`src/rtl/memcopy_pkg.sv`:
```
// Shared types and constants for the MemCopy sequencer.
package memcopy_pkg;

  typedef enum logic [1:0] {
    IDLE  = 2'd0,
    READ  = 2'd1,
    WRITE = 2'd2,
    DONE  = 2'd3
  } mc_state_t;

  localparam int WORD_BYTES = 4;

endpackage

```
`src/rtl/memcopy_addr_gen.sv`:
```
// Source/destination word pointers and remaining-word counter for MemCopy.
// Pointers step by one word, ascending or descending, modulo 2^XLEN.
module memcopy_addr_gen
  import memcopy_pkg::*;
#(
  parameter int XLEN  = 32,
  parameter int CNT_W = 16
) (
  input  logic             clk,
  input  logic             rst,
  input  logic             load,
  input  logic             step,
  input  logic             backward,
  input  logic [XLEN-1:0]  src_base,
  input  logic [XLEN-1:0]  dst_base,
  input  logic [CNT_W-1:0] count,
  output logic [XLEN-1:0]  src_ptr,
  output logic [XLEN-1:0]  dst_ptr,
  output logic             last
);

  localparam logic [XLEN-1:0] STRIDE = XLEN'(WORD_BYTES);

  logic [XLEN-1:0]  src_r;
  logic [XLEN-1:0]  dst_r;
  logic [CNT_W-1:0] rem_r;
  logic             dir_r;
  logic [XLEN-1:0]  base_off_s;

  // Descending copies start at the last word of each region.
  always_comb begin
    base_off_s = '0;
    if (backward) begin
      base_off_s = XLEN'(count - CNT_W'(1)) * STRIDE;
    end else begin
      base_off_s = '0;
    end
  end

  // Pointer/counter state: load on start, step once per copied word.
  always_ff @(posedge clk) begin
    if (rst) begin
      src_r <= '0;
      dst_r <= '0;
      rem_r <= '0;
      dir_r <= 1'b0;
    end else if (load) begin
      src_r <= src_base + base_off_s;
      dst_r <= dst_base + base_off_s;
      rem_r <= count;
      dir_r <= backward;
    end else if (step) begin
      if (dir_r) begin
        src_r <= src_r - STRIDE;
        dst_r <= dst_r - STRIDE;
      end else begin
        src_r <= src_r + STRIDE;
        dst_r <= dst_r + STRIDE;
      end
      rem_r <= rem_r - CNT_W'(1);
    end
  end

  assign src_ptr = src_r;
  assign dst_ptr = dst_r;
  assign last    = (rem_r == CNT_W'(1));

endmodule

```
`src/rtl/memcopy_sequencer.sv`:
```
// MemCopy sequencer: stalls the PC and copies count words through the data
// memory port. Define MEMCOPY_BACKWARD_EN for memmove-style overlap handling.
module memcopy_sequencer
  import memcopy_pkg::*;
#(
  parameter int XLEN  = 32,
  parameter int CNT_W = 16
) (
  input  logic            clk,
  input  logic            rst,
  input  logic            start,
  input  logic [XLEN-1:0] src_addr,
  input  logic [XLEN-1:0] dst_addr,
  input  logic [XLEN-1:0] count,
  input  logic [XLEN-1:0] mem_rdata,
  output logic [XLEN-1:0] mem_addr,
  output logic            mem_read,
  output logic            mem_write,
  output logic [XLEN-1:0] mem_wdata,
  output logic            busy,
  output logic            pc_en,
  output logic            done
);

  mc_state_t        state_r;
  mc_state_t        state_s;
  logic             load_s;
  logic             step_s;
  logic             backward_s;
  logic             last_s;
  logic [XLEN-1:0]  src_ptr_s;
  logic [XLEN-1:0]  dst_ptr_s;
  logic [XLEN-1:0]  wdata_r;
  logic [CNT_W-1:0] count_s;
  logic             unused_count_s;

  assign count_s        = count[CNT_W-1:0];
  assign unused_count_s = ^count[XLEN-1:CNT_W];

`ifdef MEMCOPY_BACKWARD_EN
  localparam int XW = XLEN + 1;
  logic [XLEN:0] span_end_s;

  // Overlap with destination above source must copy from the top down.
  always_comb begin
    span_end_s = {1'b0, src_addr} + (XW'(count_s) * XW'(WORD_BYTES));
    backward_s = (dst_addr > src_addr) && ({1'b0, dst_addr} < span_end_s);
  end
`else
  assign backward_s = 1'b0;
`endif

  memcopy_addr_gen #(
    .XLEN  (XLEN),
    .CNT_W (CNT_W)
  ) u_addr_gen (
    .clk      (clk),
    .rst      (rst),
    .load     (load_s),
    .step     (step_s),
    .backward (backward_s),
    .src_base (src_addr),
    .dst_base (dst_addr),
    .count    (count_s),
    .src_ptr  (src_ptr_s),
    .dst_ptr  (dst_ptr_s),
    .last     (last_s)
  );

  // State register.
  always_ff @(posedge clk) begin
    if (rst) begin
      state_r <= IDLE;
    end else begin
      state_r <= state_s;
    end
  end

  // Last written word is held on mem_wdata outside WRITE.
  always_ff @(posedge clk) begin
    if (rst) begin
      wdata_r <= '0;
    end else if (state_r == WRITE) begin
      wdata_r <= mem_rdata;
    end
  end

  // Next state and memory-port/PC control decode.
  always_comb begin
    state_s   = state_r;
    load_s    = 1'b0;
    step_s    = 1'b0;
    mem_addr  = '0;
    mem_read  = 1'b0;
    mem_write = 1'b0;
    mem_wdata = wdata_r;
    busy      = 1'b0;
    pc_en     = 1'b1;
    done      = 1'b0;
    case (state_r)
      IDLE: begin
        if (start) begin
          load_s = 1'b1;
          if (count_s == '0) begin
            state_s = DONE;
          end else begin
            state_s = READ;
          end
        end else begin
          state_s = IDLE;
        end
      end
      READ: begin
        busy     = 1'b1;
        pc_en    = 1'b0;
        mem_addr = src_ptr_s;
        mem_read = 1'b1;
        state_s  = WRITE;
      end
      WRITE: begin
        busy      = 1'b1;
        pc_en     = 1'b0;
        mem_addr  = dst_ptr_s;
        // A reset on this edge must not commit a half-finished word.
        mem_write = ~rst;
        mem_wdata = mem_rdata;
        step_s    = 1'b1;
        if (last_s) begin
          state_s = DONE;
        end else begin
          state_s = READ;
        end
      end
      DONE: begin
        done    = 1'b1;
        state_s = IDLE;
      end
      default: begin
        state_s = IDLE;
      end
    endcase
  end

endmodule

```
`config.mk`:
```
export PLATFORM = asap7
export DESIGN_NAME = memcopy_sequencer
export DESIGN_NICKNAME = d
export VERILOG_FILES = /design/src/rtl/memcopy_pkg.sv /design/src/rtl/memcopy_addr_gen.sv /design/src/rtl/memcopy_sequencer.sv
export SDC_FILE = /design/constraint.sdc
export NUM_CORES = 1
export LEC_CHECK = 0
export BUFFER_PORTS_ARGS = -buffer_cell BUFx4_ASAP7_75t_R
export CAP_MARGIN = 20
export CORE_ASPECT_RATIO = 0.8
export CORE_UTILIZATION = 33
export CORNER = BC
export DETAILED_ROUTE_END_ITERATION = 10
export PLACE_DENSITY = 0.56
export RECOVER_POWER = 50
export SLEW_MARGIN = 20
export SYNTH_ARGS = -nofsm -noshare
export SYNTH_HDL_FRONTEND = slang
export SYNTH_SLANG_ARGS = --single-unit
```
`constraint.sdc`:
```
# times in ps, capacitances in fF
create_clock -name clk -period 235 [get_ports clk]
set_clock_uncertainty 10 [all_clocks]
set_input_delay 47 -clock clk [delete_from_list [all_inputs] [get_ports clk]]
set_output_delay 47 -clock clk [all_outputs]
set_load 2 [all_outputs]
```
Word level (Yosys, flattened, before mapping)
Index checks and enable logic that the tools add are counted.
Operators by class
  reduce and logical (&&, ||, !) cells: 4
  multiplexer cells: 20
  eq/ne operators: 4
  add/sub/neg operators: 3
  bitwise operators: 1
Operators by type and width (number)
  32-bit 2-to-1 mux: 5
  32-bit by 3-bit adder with 32-bit output (second input constant): 2
  32-bit case mux with 2 select lines: 1
  16-bit 2-to-1 mux: 2
  16-bit by 1-bit equality test with 1-bit output (second input constant): 1
  16-bit zero test: 1
  16-bit by 1-bit subtractor with 16-bit output (second input constant): 1
  1-bit 2-to-1 mux: 8
  2-bit case mux with 4 select lines: 1
  2-bit 2-to-1 mux: 3
  2-bit equality test (second input constant): 2
  2-bit by 1-bit equality test with 1-bit output (second input constant): 1
  2-bit zero test: 1
  2-bit nonzero test: 1
  2-bit OR reduction: 1
  1-bit NOT: 1
Word-level totals
  bits in registers: 114
  input bits: 131
  word-level logic and storage cells: 37
  output and inout bits: 69

Longest topological paths before layout
Gate-level depths: netlist of the first run.
  depth in word-level cells: 4
  mapped depth: 11
  gate-level depth less buffers: 7

Cells and area by module
Synthesis of the first run repeated with hierarchy kept, for this count alone.
Unflattened totals
  cell total of the unflattened synthesis: 1733
  area, all modules: 202.225 sq um
Modules (own cells, without submodules)
  memcopy_addr_gen: times used 1, seq. area each 23.620 sq um, cells an instance 1498, area each 173.006 sq um
  memcopy_sequencer: times used 1, seq. area each 9.914 sq um, cells an instance 235, area each 29.218 sq um

Least setup slack after synthesis of the first run
No wires, ideal clock.
  kind: register -> output
  start: reg state_r[1]
  end: out mem_addr[10]
  slack: -10.8 ps
  arrival time: 188.8 ps
  required time: 178.0 ps
  stages on the path, launching flop included: 9
  path buffers: 5
  cell sequence: DFFHQNx1 > BUFx3 > INVx1 > BUFx3 > AND2x2 > BUFx3 > BUFx2 > BUFx2 > AO22x1
On the way
  word-level cells in the longest chain between the ends: 2
  elaborated cells on any way between the ends: 3
  those cells by class: eq/ne: 2; mux: 1
Ends and longest elaborated chain
  from (decl): line memcopy_sequencer.sv:25  | mc_state_t state_r;
  from (signal assigned): line memcopy_sequencer.sv:75  | state_r <= state_s;
  2-bit equality test / 2-bit by 1-bit equality test with 1-bit output (equally long branches): line memcopy_sequencer.sv:100  | case (state_r)
  32-bit case mux with 2 select lines *: line memcopy_sequencer.sv:100
  to (decl): line memcopy_sequencer.sv:16  | output logic [XLEN-1:0] mem_addr,
Every way passes the cells marked *; elsewhere a longest branch is shown, timed or not.

Final worst setup path of the first run
  start: reg state_r[0]
  end: out mem_wdata[20]
On the way
  word-level cells in the longest chain between the ends: 2
Ends and longest elaborated chain
  2-bit equality test: line memcopy_sequencer.sv:100
  32-bit 2-to-1 mux
  to (decl): line memcopy_sequencer.sv:19  | output logic [XLEN-1:0] mem_wdata,
No other way between the ends.

==> impl_metrics.env, run 1 <==
export IMPL_p_sw_uw=677
export IMPL_postSynth_asyncResetShare=0
export IMPL_avgRoutedWirePerCell_um=2.55
export IMPL_status="finished with violations"
export IMPL_relSlewSlack=0.710
export IMPL_core_area_um2=310
export IMPL_postLayoutCellArea_um2=146
export IMPL_cts_root_buf="BUFx4"
export IMPL_slew_viol_final=0
export IMPL_whs_ps=6.77
export IMPL_p_clk_frac=0.410
export IMPL_comb_power_share=0.259
export IMPL_crit_type="reg -> out"
export IMPL_netlist_instances=855
export IMPL_power_share_switching=0.263
export IMPL_powerDensity_nw_per_um2=17600
export IMPL_start_kind="flip-flop"
export IMPL_critPathCaptureType="output pin"
export IMPL_syn_mean_instance_area_um2=0.122
export IMPL_layout_drive_gt1_share=0.502
export IMPL_dieHeight_um=17.9
export IMPL_ios=200
export IMPL_power_internal_uw=1890
export IMPL_firstDrtPassIters=4
export IMPL_nNetsFinal=1255
export IMPL_crit_arrival_ps=213
export IMPL_synth_seq_area_share=0.319
export IMPL_path_max_fanout=6
export IMPL_synth_nets=986
export IMPL_hpwl_um=2250
export IMPL_die_w_um=21.9
export IMPL_finalPower_uw=2570
export IMPL_clock_sinks=114
export IMPL_antenna_left=0
export IMPL_synth_cell_types=38
export IMPL_grt_usage=0.0969
export IMPL_hold_class="in -> reg"
export IMPL_leakage_uw=0.107
export IMPL_cts_tree="done"
export IMPL_setup_viol=131
export IMPL_die_area_um2=391
export IMPL_fin_crit_ps=270
export IMPL_port_buffers=183
export IMPL_grt_pass1_wl_um=4750
export IMPL_violations="negative setup slack"
export IMPL_cts_buffers=17
export IMPL_rsz0062_at_grt="yes"
export IMPL_area_growth_pct=40.5
export IMPL_worst_slew_pin_slew_ps=92.8
export IMPL_r2r_slack_ps=-22
export IMPL_synth_seq_cells=114
export IMPL_hold_viol=0
export IMPL_clkLatencyLatePin_ps=62
export IMPL_reg2reg_from="state_r[0]$_SDFF_PP0_"
export IMPL_holdPathEnd="u_addr_gen.rem_r[8]$_SDFFE_PP0P_"
export IMPL_ir_drop_mv=5.80
export IMPL_syn_area_um2=104
export IMPL_placed_cell_area_um2=129
export IMPL_yosys_area_top_type="DFFHQNx1"
export IMPL_ff2ff_path_depth=9
export IMPL_post_place_ws_ps=4.04
export IMPL_wl_um=3200
export IMPL_min_path_cells=3
export IMPL_n_antenna_cell=0
export IMPL_r2r_end="u_addr_gen.dst_ptr[22]$_SDFFE_PP0P_"
export IMPL_cts_buffer_depth=2
export IMPL_synth_top_flop_cell="DFFHQNx1"
export IMPL_place_congestion=0.575
export IMPL_initial_core_util=0.335
export IMPL_grt_start_max_net_pins=47
export IMPL_via_count=9572
export IMPL_yosysTopAreaCellShare=0.319
export IMPL_timing_final_ws_setup_ps=-35.2
export IMPL_htreeDepth=4
export IMPL_fmax_ghz=3.70
export IMPL_min_from="count[8]"
export IMPL_final_util=0.471
export IMPL_cap_violations=0
export IMPL_grt_pass1_vias=8619
export IMPL_clk_pin_slew_worst_paths_ps=11
export IMPL_yosysWarningCount=1
export IMPL_seqPwrFrac=0.331
export IMPL_critPathRequiredTime_ps=178
export IMPL_post_route_period_util=1.15
export IMPL_viasPerCell=7.64
export IMPL_rows=58
export IMPL_drc_errors=0
export IMPL_drt_initial_drc_count=178
export IMPL_synth_area_leaders="DFFHQNx1 32%, AO21x1 8.4%, OA21x2 7.2%"
export IMPL_grt_overflow_total=0
synthesized netlist by cell type, types with 4 or more instances:
master and number:
OAI22x1 19, AO221x1 4, OA211x2 29, NOR2x1 55, AO21x1 100, OR3x1 37, INVx1 65, NOR3x1 4
OR5x1 10, OR4x1 29, AND4x1 6, AO32x1 20, OR2x2 15, AND5x1 11, DFFHQNx1 114, AO22x1 37
BUFx2 60, NAND2x1 22, OAI21x1 45, OA21x2 73, AND3x1 14, AND2x2 45, BUFx3 8, AOI21x1 12
cells in the final DEF, fill, tap and decap left out, types with 4 or more instances in the layout:
cell / n
NOR2x1: 45
AND3x1: 13
AO221x1: 4
NAND2x1: 17
OAI21x1: 45
OR4x1: 29
BUFx4f: 51
BUFx4: 118
AO21x1: 98
BUFx12f: 12
BUFx12: 6
NOR2x2: 10
AND4x1: 6
OR3x1: 36
AO32x1: 20
AND2x2: 44
INVx3: 4
AOI21x1: 12
INVx1: 62
DFFHQNx1: 113
NOR3x1: 4
OA21x2: 73
BUFx10: 16
AO22x1: 18
BUFx3: 76
OR2x2: 15
NAND2x2: 6
BUFx2: 12
OR5x1: 10
AO22x2: 22
OA211x2: 29
OAI22x1: 19
AND5x1: 11
BUFx6f: 55
power groups by stage:
stage / Clock, uW / Combinational, uW / Sequential (uW)
after floorplan: 0 / 391 / 876
final: 1050 / 667 / 851
after detailed placement: 0 / 586 / 871
after global routing: 1090 / 694 / 853
after CTS: 1070 / 642 / 851
after global placement: 0 / 584 / 871
through the flow:
step / cells / setup TNS (ps)
finish: 1253 / -2897
global route: 1253 / -3886
CTS: 1232 / -1925
detailed placement: 1159 / 0
global placement: 1159 / 0
floorplan: 855 / -4.39
per-layer routing:
| layer | vias to the layer above | wire length [um] | GRT usage |
|---|---|---|---|
| M7 | - | 0 | 0 |
| M6 | 0 | 0 | 0 |
| M5 | 0 | 149 | 0.0332 |
| M4 | 141 | 289 | 0.0300 |
| M3 | 563 | 1400 | 0.171 |
| M2 | 5211 | 1360 | 0.244 |
| M1 | 3657 | - | - |
what timing repair did:
action / in CTS / in global routing
gates cloned: 12 / 3
resized for setup: 170 / 39
setup buffers: 20 / 20
pin swaps: 10 / 27
hold endpoints to repair: 10 / 0
endpoints found under the setup margin: 68 / 89
hold buffers: 10 / 0
logic make-up (layout without fill, tap and decap cells):
group | Yosys count | in the layout | synth area share
AO/OA/AOI/OAI | 346 | 346 | 0.364
XOR/XNOR | 6 | 6 | 0.00953
buffers and inverters | 137 | 417 | 0.0806
flip-flops | 114 | 114 | 0.319
AND/OR/NAND/NOR | 252 | 254 | 0.227
how the worst max path moves through the flow:
stage / end / slack, ps / start
after floorplan: mem_addr[14] / -0.4 / state_r[1]$_SDFF_PP0_
after global placement: u_addr_gen.src_ptr[25]$_SDFFE_PP0P_ / 5 / start
after detailed placement: u_addr_gen.src_ptr[25]$_SDFFE_PP0P_ / 4 / start
after CTS: mem_wdata[16] / -33 / state_r[0]$_SDFF_PP0_
after global routing: mem_wdata[27] / -43 / state_r[0]$_SDFF_PP0_
final: mem_wdata[20] / -35 / state_r[0]$_SDFF_PP0_
sequential cells by signal, indices dropped and copies added, names as in the netlist:
signal and count:
u_addr_gen.dst_ptr 32, state_r 2, u_addr_gen.rem_r 16, wdata_r 32
u_addr_gen.src_ptr 32
worst max-delay path, stage by stage, from the launching register on:
cell	delay, ps
DFFHQNx2	47
BUFx6f	16
AND2x6	22
BUFx12f	16
NOR2x1	8
AO21x1	20
BUFx4f	15
area by class of cell:
cell class              instances  area [um2]
multi-input cells             606        64.1
fillers                      1595         164
clock inverters                 3       0.219
well taps                     116        3.38
flip-flops and latches        114        33.3
clock buffers                  29        6.02
repair buffers                319        36.2
inverters                      66        3.00
(Power assumes the default switching activity.)
==> run 2, diff against run 1 <==
Settings changed: ABC_AREA from default to 1, PLACE_DENSITY 0.56 to 0.55.
==> run 2 against run 1 <==
Via count shrank 1.5%. First-iteration DRC count shrank 26%. Die area grew 9.7%. Wire length shrank 2.6%. The flow still finishes with violations (negative setup slack). Global-route usage shrank 1.1 points.
==> impl_metrics.env, run 2 <==
export IMPL_hpwl_um=2370
export IMPL_viasPerCell=6.84
export IMPL_timing_final_ws_setup_ps=-40.4
export IMPL_via_count=9429
export IMPL_cts_buffers=17
export IMPL_n_antenna_cell=0
export IMPL_cts_buffer_depth=2
export IMPL_r2r_end="u_addr_gen.rem_r[9]$_SDFFE_PP0P_"
export IMPL_finish_cell_count_without_fillers=1378
export IMPL_violations="negative setup slack"
export IMPL_placed_cell_area_um2=137
export IMPL_post_route_period_util=1.17
export IMPL_cap_violations=0
export IMPL_die_w_um=22.9
export IMPL_clkLatencyLatePin_ps=64
export IMPL_cp_endpoint="mem_wdata[22]"
export IMPL_initial_core_util=0.336
export IMPL_drc_errors=0
export IMPL_antenna_left=0
export IMPL_fillCellCount=1876
export IMPL_fin_crit_ps=275
export IMPL_core_area_um2=343
export IMPL_clk_pin_slew_worst_paths_ps=11
export IMPL_htreeDepth=4
export IMPL_setup_viol=68
export IMPL_layout_common_cells="164 x BUFx4, 144 x NAND2x1, 134 x NOR2x1"
export IMPL_reg2reg_from="state_r[1]$_SDFF_PP0_"
export IMPL_critPathCaptureType="output pin"
export IMPL_synth_top_flop_cell="DFFHQNx1"
export IMPL_seqPwrFrac=0.338
export IMPL_postSynth_asyncResetShare=0
export IMPL_slew_viol_final=0
export IMPL_firstDrtPassIters=6
export IMPL_cts_root_buf="BUFx4"
export IMPL_yosysMostFrequentCell="NAND2x1"
export IMPL_ff2ff_path_depth=9
export IMPL_ys_top_cells_by_count="145 x NAND2x1, 137 x NOR2x1, 114 x DFFHQNx1"
export IMPL_yosys_area_top_type="DFFHQNx1"
export IMPL_leakage_uw=0.0989
export IMPL_finalPower_uw=2540
export IMPL_wl_um=3120
export IMPL_grt_pass1_vias=8642
export IMPL_rows=61
export IMPL_comb_power_share=0.247
export IMPL_clock_sinks=114
export IMPL_fmax_ghz=3.63
export IMPL_port_buffers=183
export IMPL_r2r_slack_ps=4
export IMPL_final_setup_tns_ps=-2244
export IMPL_place_congestion=0.562
export IMPL_netlist_instances=984
export IMPL_regArea_um2=33.3
export IMPL_drt_initial_drc_count=132
export IMPL_grt_start_max_net_pins=63
export IMPL_ios=200
export IMPL_layout_drive_gt1_share=0.364
export IMPL_post_place_cells=1268
export IMPL_cts_tree="done"
export IMPL_power_internal_uw=1840
export IMPL_layout_commonest_cell="BUFx4"
export IMPL_grt_overflow_total=0
export IMPL_grt_pass1_wl_um=4630
export IMPL_die_area_um2=429
export IMPL_hold_viol=0
export IMPL_multiInputGateArea_um2=73.9
export IMPL_crit_type="reg -> out"
export IMPL_yosysWarningCount=1
export IMPL_synth_area_leaders="DFFHQNx1 29%, NAND2x1 11%, NOR2x1 10%"
export IMPL_avgRoutedWirePerCell_um=2.26
export IMPL_nNetsFinal=1374
export IMPL_dieHeight_um=18.7
export IMPL_synth_seq_area_share=0.288
export IMPL_postLayoutCellArea_um2=152
export IMPL_area_growth_pct=31.9
export IMPL_critPathRequiredTime_ps=178
export IMPL_worst_slew_pin_slew_ps=74.0
export IMPL_grt_usage=0.0862
export IMPL_status="finished with violations"
export IMPL_synth_cell_types=31
export IMPL_p_clk_frac=0.415
export IMPL_p_sw_uw=707
export IMPL_relSlewSlack=0.769
export IMPL_syn_area_um2=115
export IMPL_yosysTopAreaCellShare=0.288
export IMPL_crit_start="state_r[1]$_SDFF_PP0_"
export IMPL_synth_nets=1115
export IMPL_crit_arrival_ps=218
export IMPL_start_kind="flip-flop"
export IMPL_powerDensity_nw_per_um2=16700
export IMPL_ir_drop_mv=6.05
export IMPL_path_max_fanout=5
export IMPL_syn_mean_instance_area_um2=0.117
export IMPL_power_share_switching=0.278
export IMPL_hold_class="in -> reg"
export IMPL_rsz0062_at_grt="yes"
export IMPL_synth_seq_cells=114
## run 2: through the flow
stage	hold WS, ps	worst slack (ps)	util
5_1_grt	0.662	-47.9	0.443
4_1_cts	1.54	-40.5	0.430
2_1_floorplan	29.1	23.4	-
6_report	4.56	-40.4	0.443
3_3_place_gp	30.4	7.84	0.399
3_5_place_dp	30.8	6.25	0.399
## run 2: kinds of logic (layout without fill, tap and decap cells)
| kind of cell | count (synthesis) | after routing | share of synthesized area |
|---|---|---|---|
| AO/OA/AOI/OAI | 329 | 329 | 0.322 |
| buffers and inverters | 154 | 425 | 0.0763 |
| XOR/XNOR | 3 | 3 | 0.00417 |
| flip-flops | 114 | 114 | 0.288 |
| AND/OR/NAND/NOR | 384 | 385 | 0.309 |
## run 2: final cells by class
class                      count  share of cell area
multi-input combinational    717               0.486
sequential                   114               0.219
timing repair buffer         294               0.202
clock buffer                  29              0.0396
inverter                      99              0.0292
tap                          122              0.0234
clock inverter                 3             0.00144
## run 2: timing repair
item / in CTS / in global routing
hold buffers: 50 / 1
setup endpoints to repair: 68 / 105
gates cloned: 1 / 7
pin swaps: 1 / 8
setup buffers: 2 / 18
resized for setup: 8 / 67
hold endpoints to repair: 52 / 1
## run 2: how the worst min path moves through the flow
stage | to | start | cells after the start | slack, ps
2_1_floorplan | u_addr_gen.rem_r[10]$_SDFFE_PP0P_ | u_addr_gen.rem_r[10]$_SDFFE_PP0P_ | 1 | 29
3_3_place_gp | u_addr_gen.rem_r[10]$_SDFFE_PP0P_ | u_addr_gen.rem_r[10]$_SDFFE_PP0P_ | 1 | 30
3_5_place_dp | u_addr_gen.rem_r[10]$_SDFFE_PP0P_ | u_addr_gen.rem_r[10]$_SDFFE_PP0P_ | 1 | 31
4_1_cts | u_addr_gen.src_ptr[16]$_SDFFE_PP0P_ | src_addr[16] | 3 | 2
5_1_grt | u_addr_gen.src_ptr[14]$_SDFFE_PP0P_ | src_addr[14] | 3 | 0.7
6_report | u_addr_gen.rem_r[11]$_SDFFE_PP0P_ | count[11] | 4 | 5
## run 2: critical path, cell delays in order, from the launching register on
cell	delay, ps
DFFHQNx2	49
NOR2x2	15
BUFx6f	17
BUFx6f	15
BUFx12f	13
NOR2x1	7
AO21x1	19
BUFx4f	15
## run 2: power by group through the flow
stage	logic (uW)	clock network, uW	registers [uW]
2_1_floorplan	418	0	875
3_3_place_gp	575	0	881
3_5_place_dp	577	0	881
4_1_cts	601	1070	860
5_1_grt	657	1100	863
6_report	628	1060	860
## run 2: layer usage
layer | part of all wire | wire, um | GRT usage | up-vias
M1 | - | - | - | 3769
M2 | 0.46 | 1440 | 0.221 | 5042
M3 | 0.42 | 1320 | 0.149 | 454
M4 | 0.059 | 185 | 0.0237 | 164
M5 | 0.056 | 173 | 0.0309 | 0
M6 | 0 | 0 | 0 | 0
M7 | 0 | 0 | 0 | -
==> run 3, diff against run 2 <==
Settings changed: CORE_UTILIZATION 33 to 30, PLACE_DENSITY 0.55 to 0.52.
==> run 3 against run 2 <==
The run still ends with negative setup slack unresolved. Sequential share of layout area shrank 0.54 points. Clock-buffer cell count shrank 3. Utilization shrank 3.0 points. Die area grew 9.0%. Total power grew 8.5%. Critical path depth shrank 2. Final cell count grew 1.2%. Largest cell class unchanged. Highest routed layer unchanged.
==> impl_metrics.env, run 3 (synthesized netlist as in run 2, its figures left out) <==
export IMPL_antenna_left=0
export IMPL_grt_pass1_wl_um=4840
export IMPL_cp_endpoint="mem_addr[13]"
export IMPL_grt_pass1_vias=8839
export IMPL_r2r_end="u_addr_gen.rem_r[6]$_SDFFE_PP0P_"
export IMPL_hpwl_um=2460
export IMPL_crit_start="state_r[1]$_SDFF_PP0_"
export IMPL_ios=200
export IMPL_hold_class="in -> reg"
export IMPL_cts_tree="done"
export IMPL_min_from="src_addr[14]"
export IMPL_ff2ff_path_depth=8
export IMPL_path_max_fanout=20
export IMPL_layout_commonest_cell="BUFx4"
export IMPL_area_growth_pct=35.2
export IMPL_final_setup_tns_ps=-1955
export IMPL_wl_um=3280
export IMPL_use_m4=0.0220
export IMPL_cts_buffers=17
export IMPL_layout_common_cells="156 x BUFx4, 144 x NAND2x1, 121 x NOR2x1"
export IMPL_post_route_period_util=1.15
export IMPL_htreeDepth=4
export IMPL_drt_initial_drc_count=178
export IMPL_nNetsFinal=1385
export IMPL_clkLatencyLatePin_ps=61
export IMPL_relSlewSlack=0.749
export IMPL_layout_drive_gt1_share=0.376
export IMPL_setup_viol=75
export IMPL_die_area_um2=467
export IMPL_die_w_um=23.9
export IMPL_clock_sinks=114
export IMPL_post_place_cells=1281
export IMPL_final_util=0.413
export IMPL_reg2reg_from="state_r[1]$_SDFF_PP0_"
export IMPL_ir_drop_mv=6.40
export IMPL_cts_buffer_depth=2
export IMPL_clk_pin_slew_worst_paths_ps=11
export IMPL_firstDrtPassIters=3
export IMPL_grt_start_max_net_pins=43
export IMPL_fin_crit_ps=269
export IMPL_placed_cell_area_um2=137
export IMPL_crit_type="reg -> out"
export IMPL_grt_use_m2=0.220
export IMPL_n_antenna_cell=0
export IMPL_leakage_uw=0.102
export IMPL_cap_violations=0
export IMPL_slew_viol_final=0
export IMPL_core_area_um2=378
export IMPL_dieHeight_um=19.5
export IMPL_critPathRequiredTime_ps=178
export IMPL_finish_cell_count_without_fillers=1395
export IMPL_whs_ps=2.50
export IMPL_min_path_cells=3
export IMPL_critPathCaptureType="output pin"
export IMPL_rows=64
export IMPL_m2_length_um=1520
export IMPL_place_congestion=0.581
export IMPL_grt_busiest_layer="M2"
export IMPL_hold_viol=0
export IMPL_wl_m4_um=215
export IMPL_powerDensity_nw_per_um2=17700
export IMPL_initial_core_util=0.305
export IMPL_violations="negative setup slack"
export IMPL_postLayoutCellArea_um2=156
export IMPL_worst_slew_pin_slew_ps=80.5
export IMPL_viasPerCell=6.82
export IMPL_drc_errors=0
export IMPL_start_kind="flip-flop"
export IMPL_timing_final_ws_setup_ps=-34.1
export IMPL_crit_arrival_ps=212
export IMPL_avgRoutedWirePerCell_um=2.35
export IMPL_fmax_ghz=3.72
export IMPL_port_buffers=183
export IMPL_grt_usage=0.0839
export IMPL_grtUsagem3=0.136
export IMPL_status="finished with violations"
export IMPL_rsz0062_at_grt="yes"
export IMPL_via_count=9518
export IMPL_route_m3_wl_um=1330
export IMPL_grt_overflow_total=0
export IMPL_r2r_slack_ps=-4
export IMPL_cts_root_buf="BUFx8"
run 3: cell count changes in the layout (fill, tap and decap cells not counted), moves of 4 or more:
cell / before / now
BUFx4f: 23 / 31
BUFx3: 30 / 36
BUFx4: 164 / 156
BUFx10: 16 / 1
NOR2x2: 15 / 28
BUFx12f: 7 / 11
BUFx16f: 0 / 17
NOR2x1: 134 / 121
run 3: layout make-up:
class	count	area [um2]
clock buffer	26	7.01
clock inverter	6	0.437
fill	1960	222
inverter	99	4.45
multi-input combinational	717	74.5
sequential	114	33.3
tap	128	3.73
timing repair buffer	305	32.6
run 3: what timing repair did:
action                                  4_1_cts  5_1_grt
endpoints found under the setup margin       68      131
resized for setup                            65       47
setup buffers                                12       11
pin swaps                                     6       14
hold buffers                                 48        0
gates cloned                                  8        4
endpoints found under the hold margin        48        0
run 3: worst min-delay path by stage:
| stage | slack, ps | to |
|---|---|---|
| floorplan | 29 | u_addr_gen.rem_r[10]$_SDFFE_PP0P_ |
| global placement | 31 | u_addr_gen.rem_r[10]$_SDFFE_PP0P_ |
| detailed placement | 31 | u_addr_gen.rem_r[10]$_SDFFE_PP0P_ |
| CTS | 2 | u_addr_gen.src_ptr[14]$_SDFFE_PP0P_ |
| global route | 2 | u_addr_gen.src_ptr[14]$_SDFFE_PP0P_ |
| finish | 2 | u_addr_gen.src_ptr[14]$_SDFFE_PP0P_ |
run 3: per-layer routing:
metal,vias to the layer above,share of wire
M1,3791,-
M2,5092,0.46
M3,463,0.41
M4,172,0.066
M5,0,0.066
M6,0,0
M7,-,0
run 3: worst max-delay path, cell delays in order, from the launching register on:
cell and delay, ps:
DFFHQNx2 50, INVx1 19, NOR2x2 14, BUFx6f 18, AO22x1 25, BUFx4 21
run 3: power breakdown:
group	switching [uW]	internal, uW	leakage, uW	total (uW)
Clock	386	858	0.00725	1240
Combinational	328	326	0.0765	654
Sequential	55.7	808	0.0187	864
run 3: through the flow:
stage / total power [uW] / setup WS, ps
global route: 2840 / -39.7
global placement: 1460 / 11.0
floorplan: 1290 / 23.4
detailed placement: 1460 / 10.8
finish: 2760 / -34.1
CTS: 2750 / -32.9
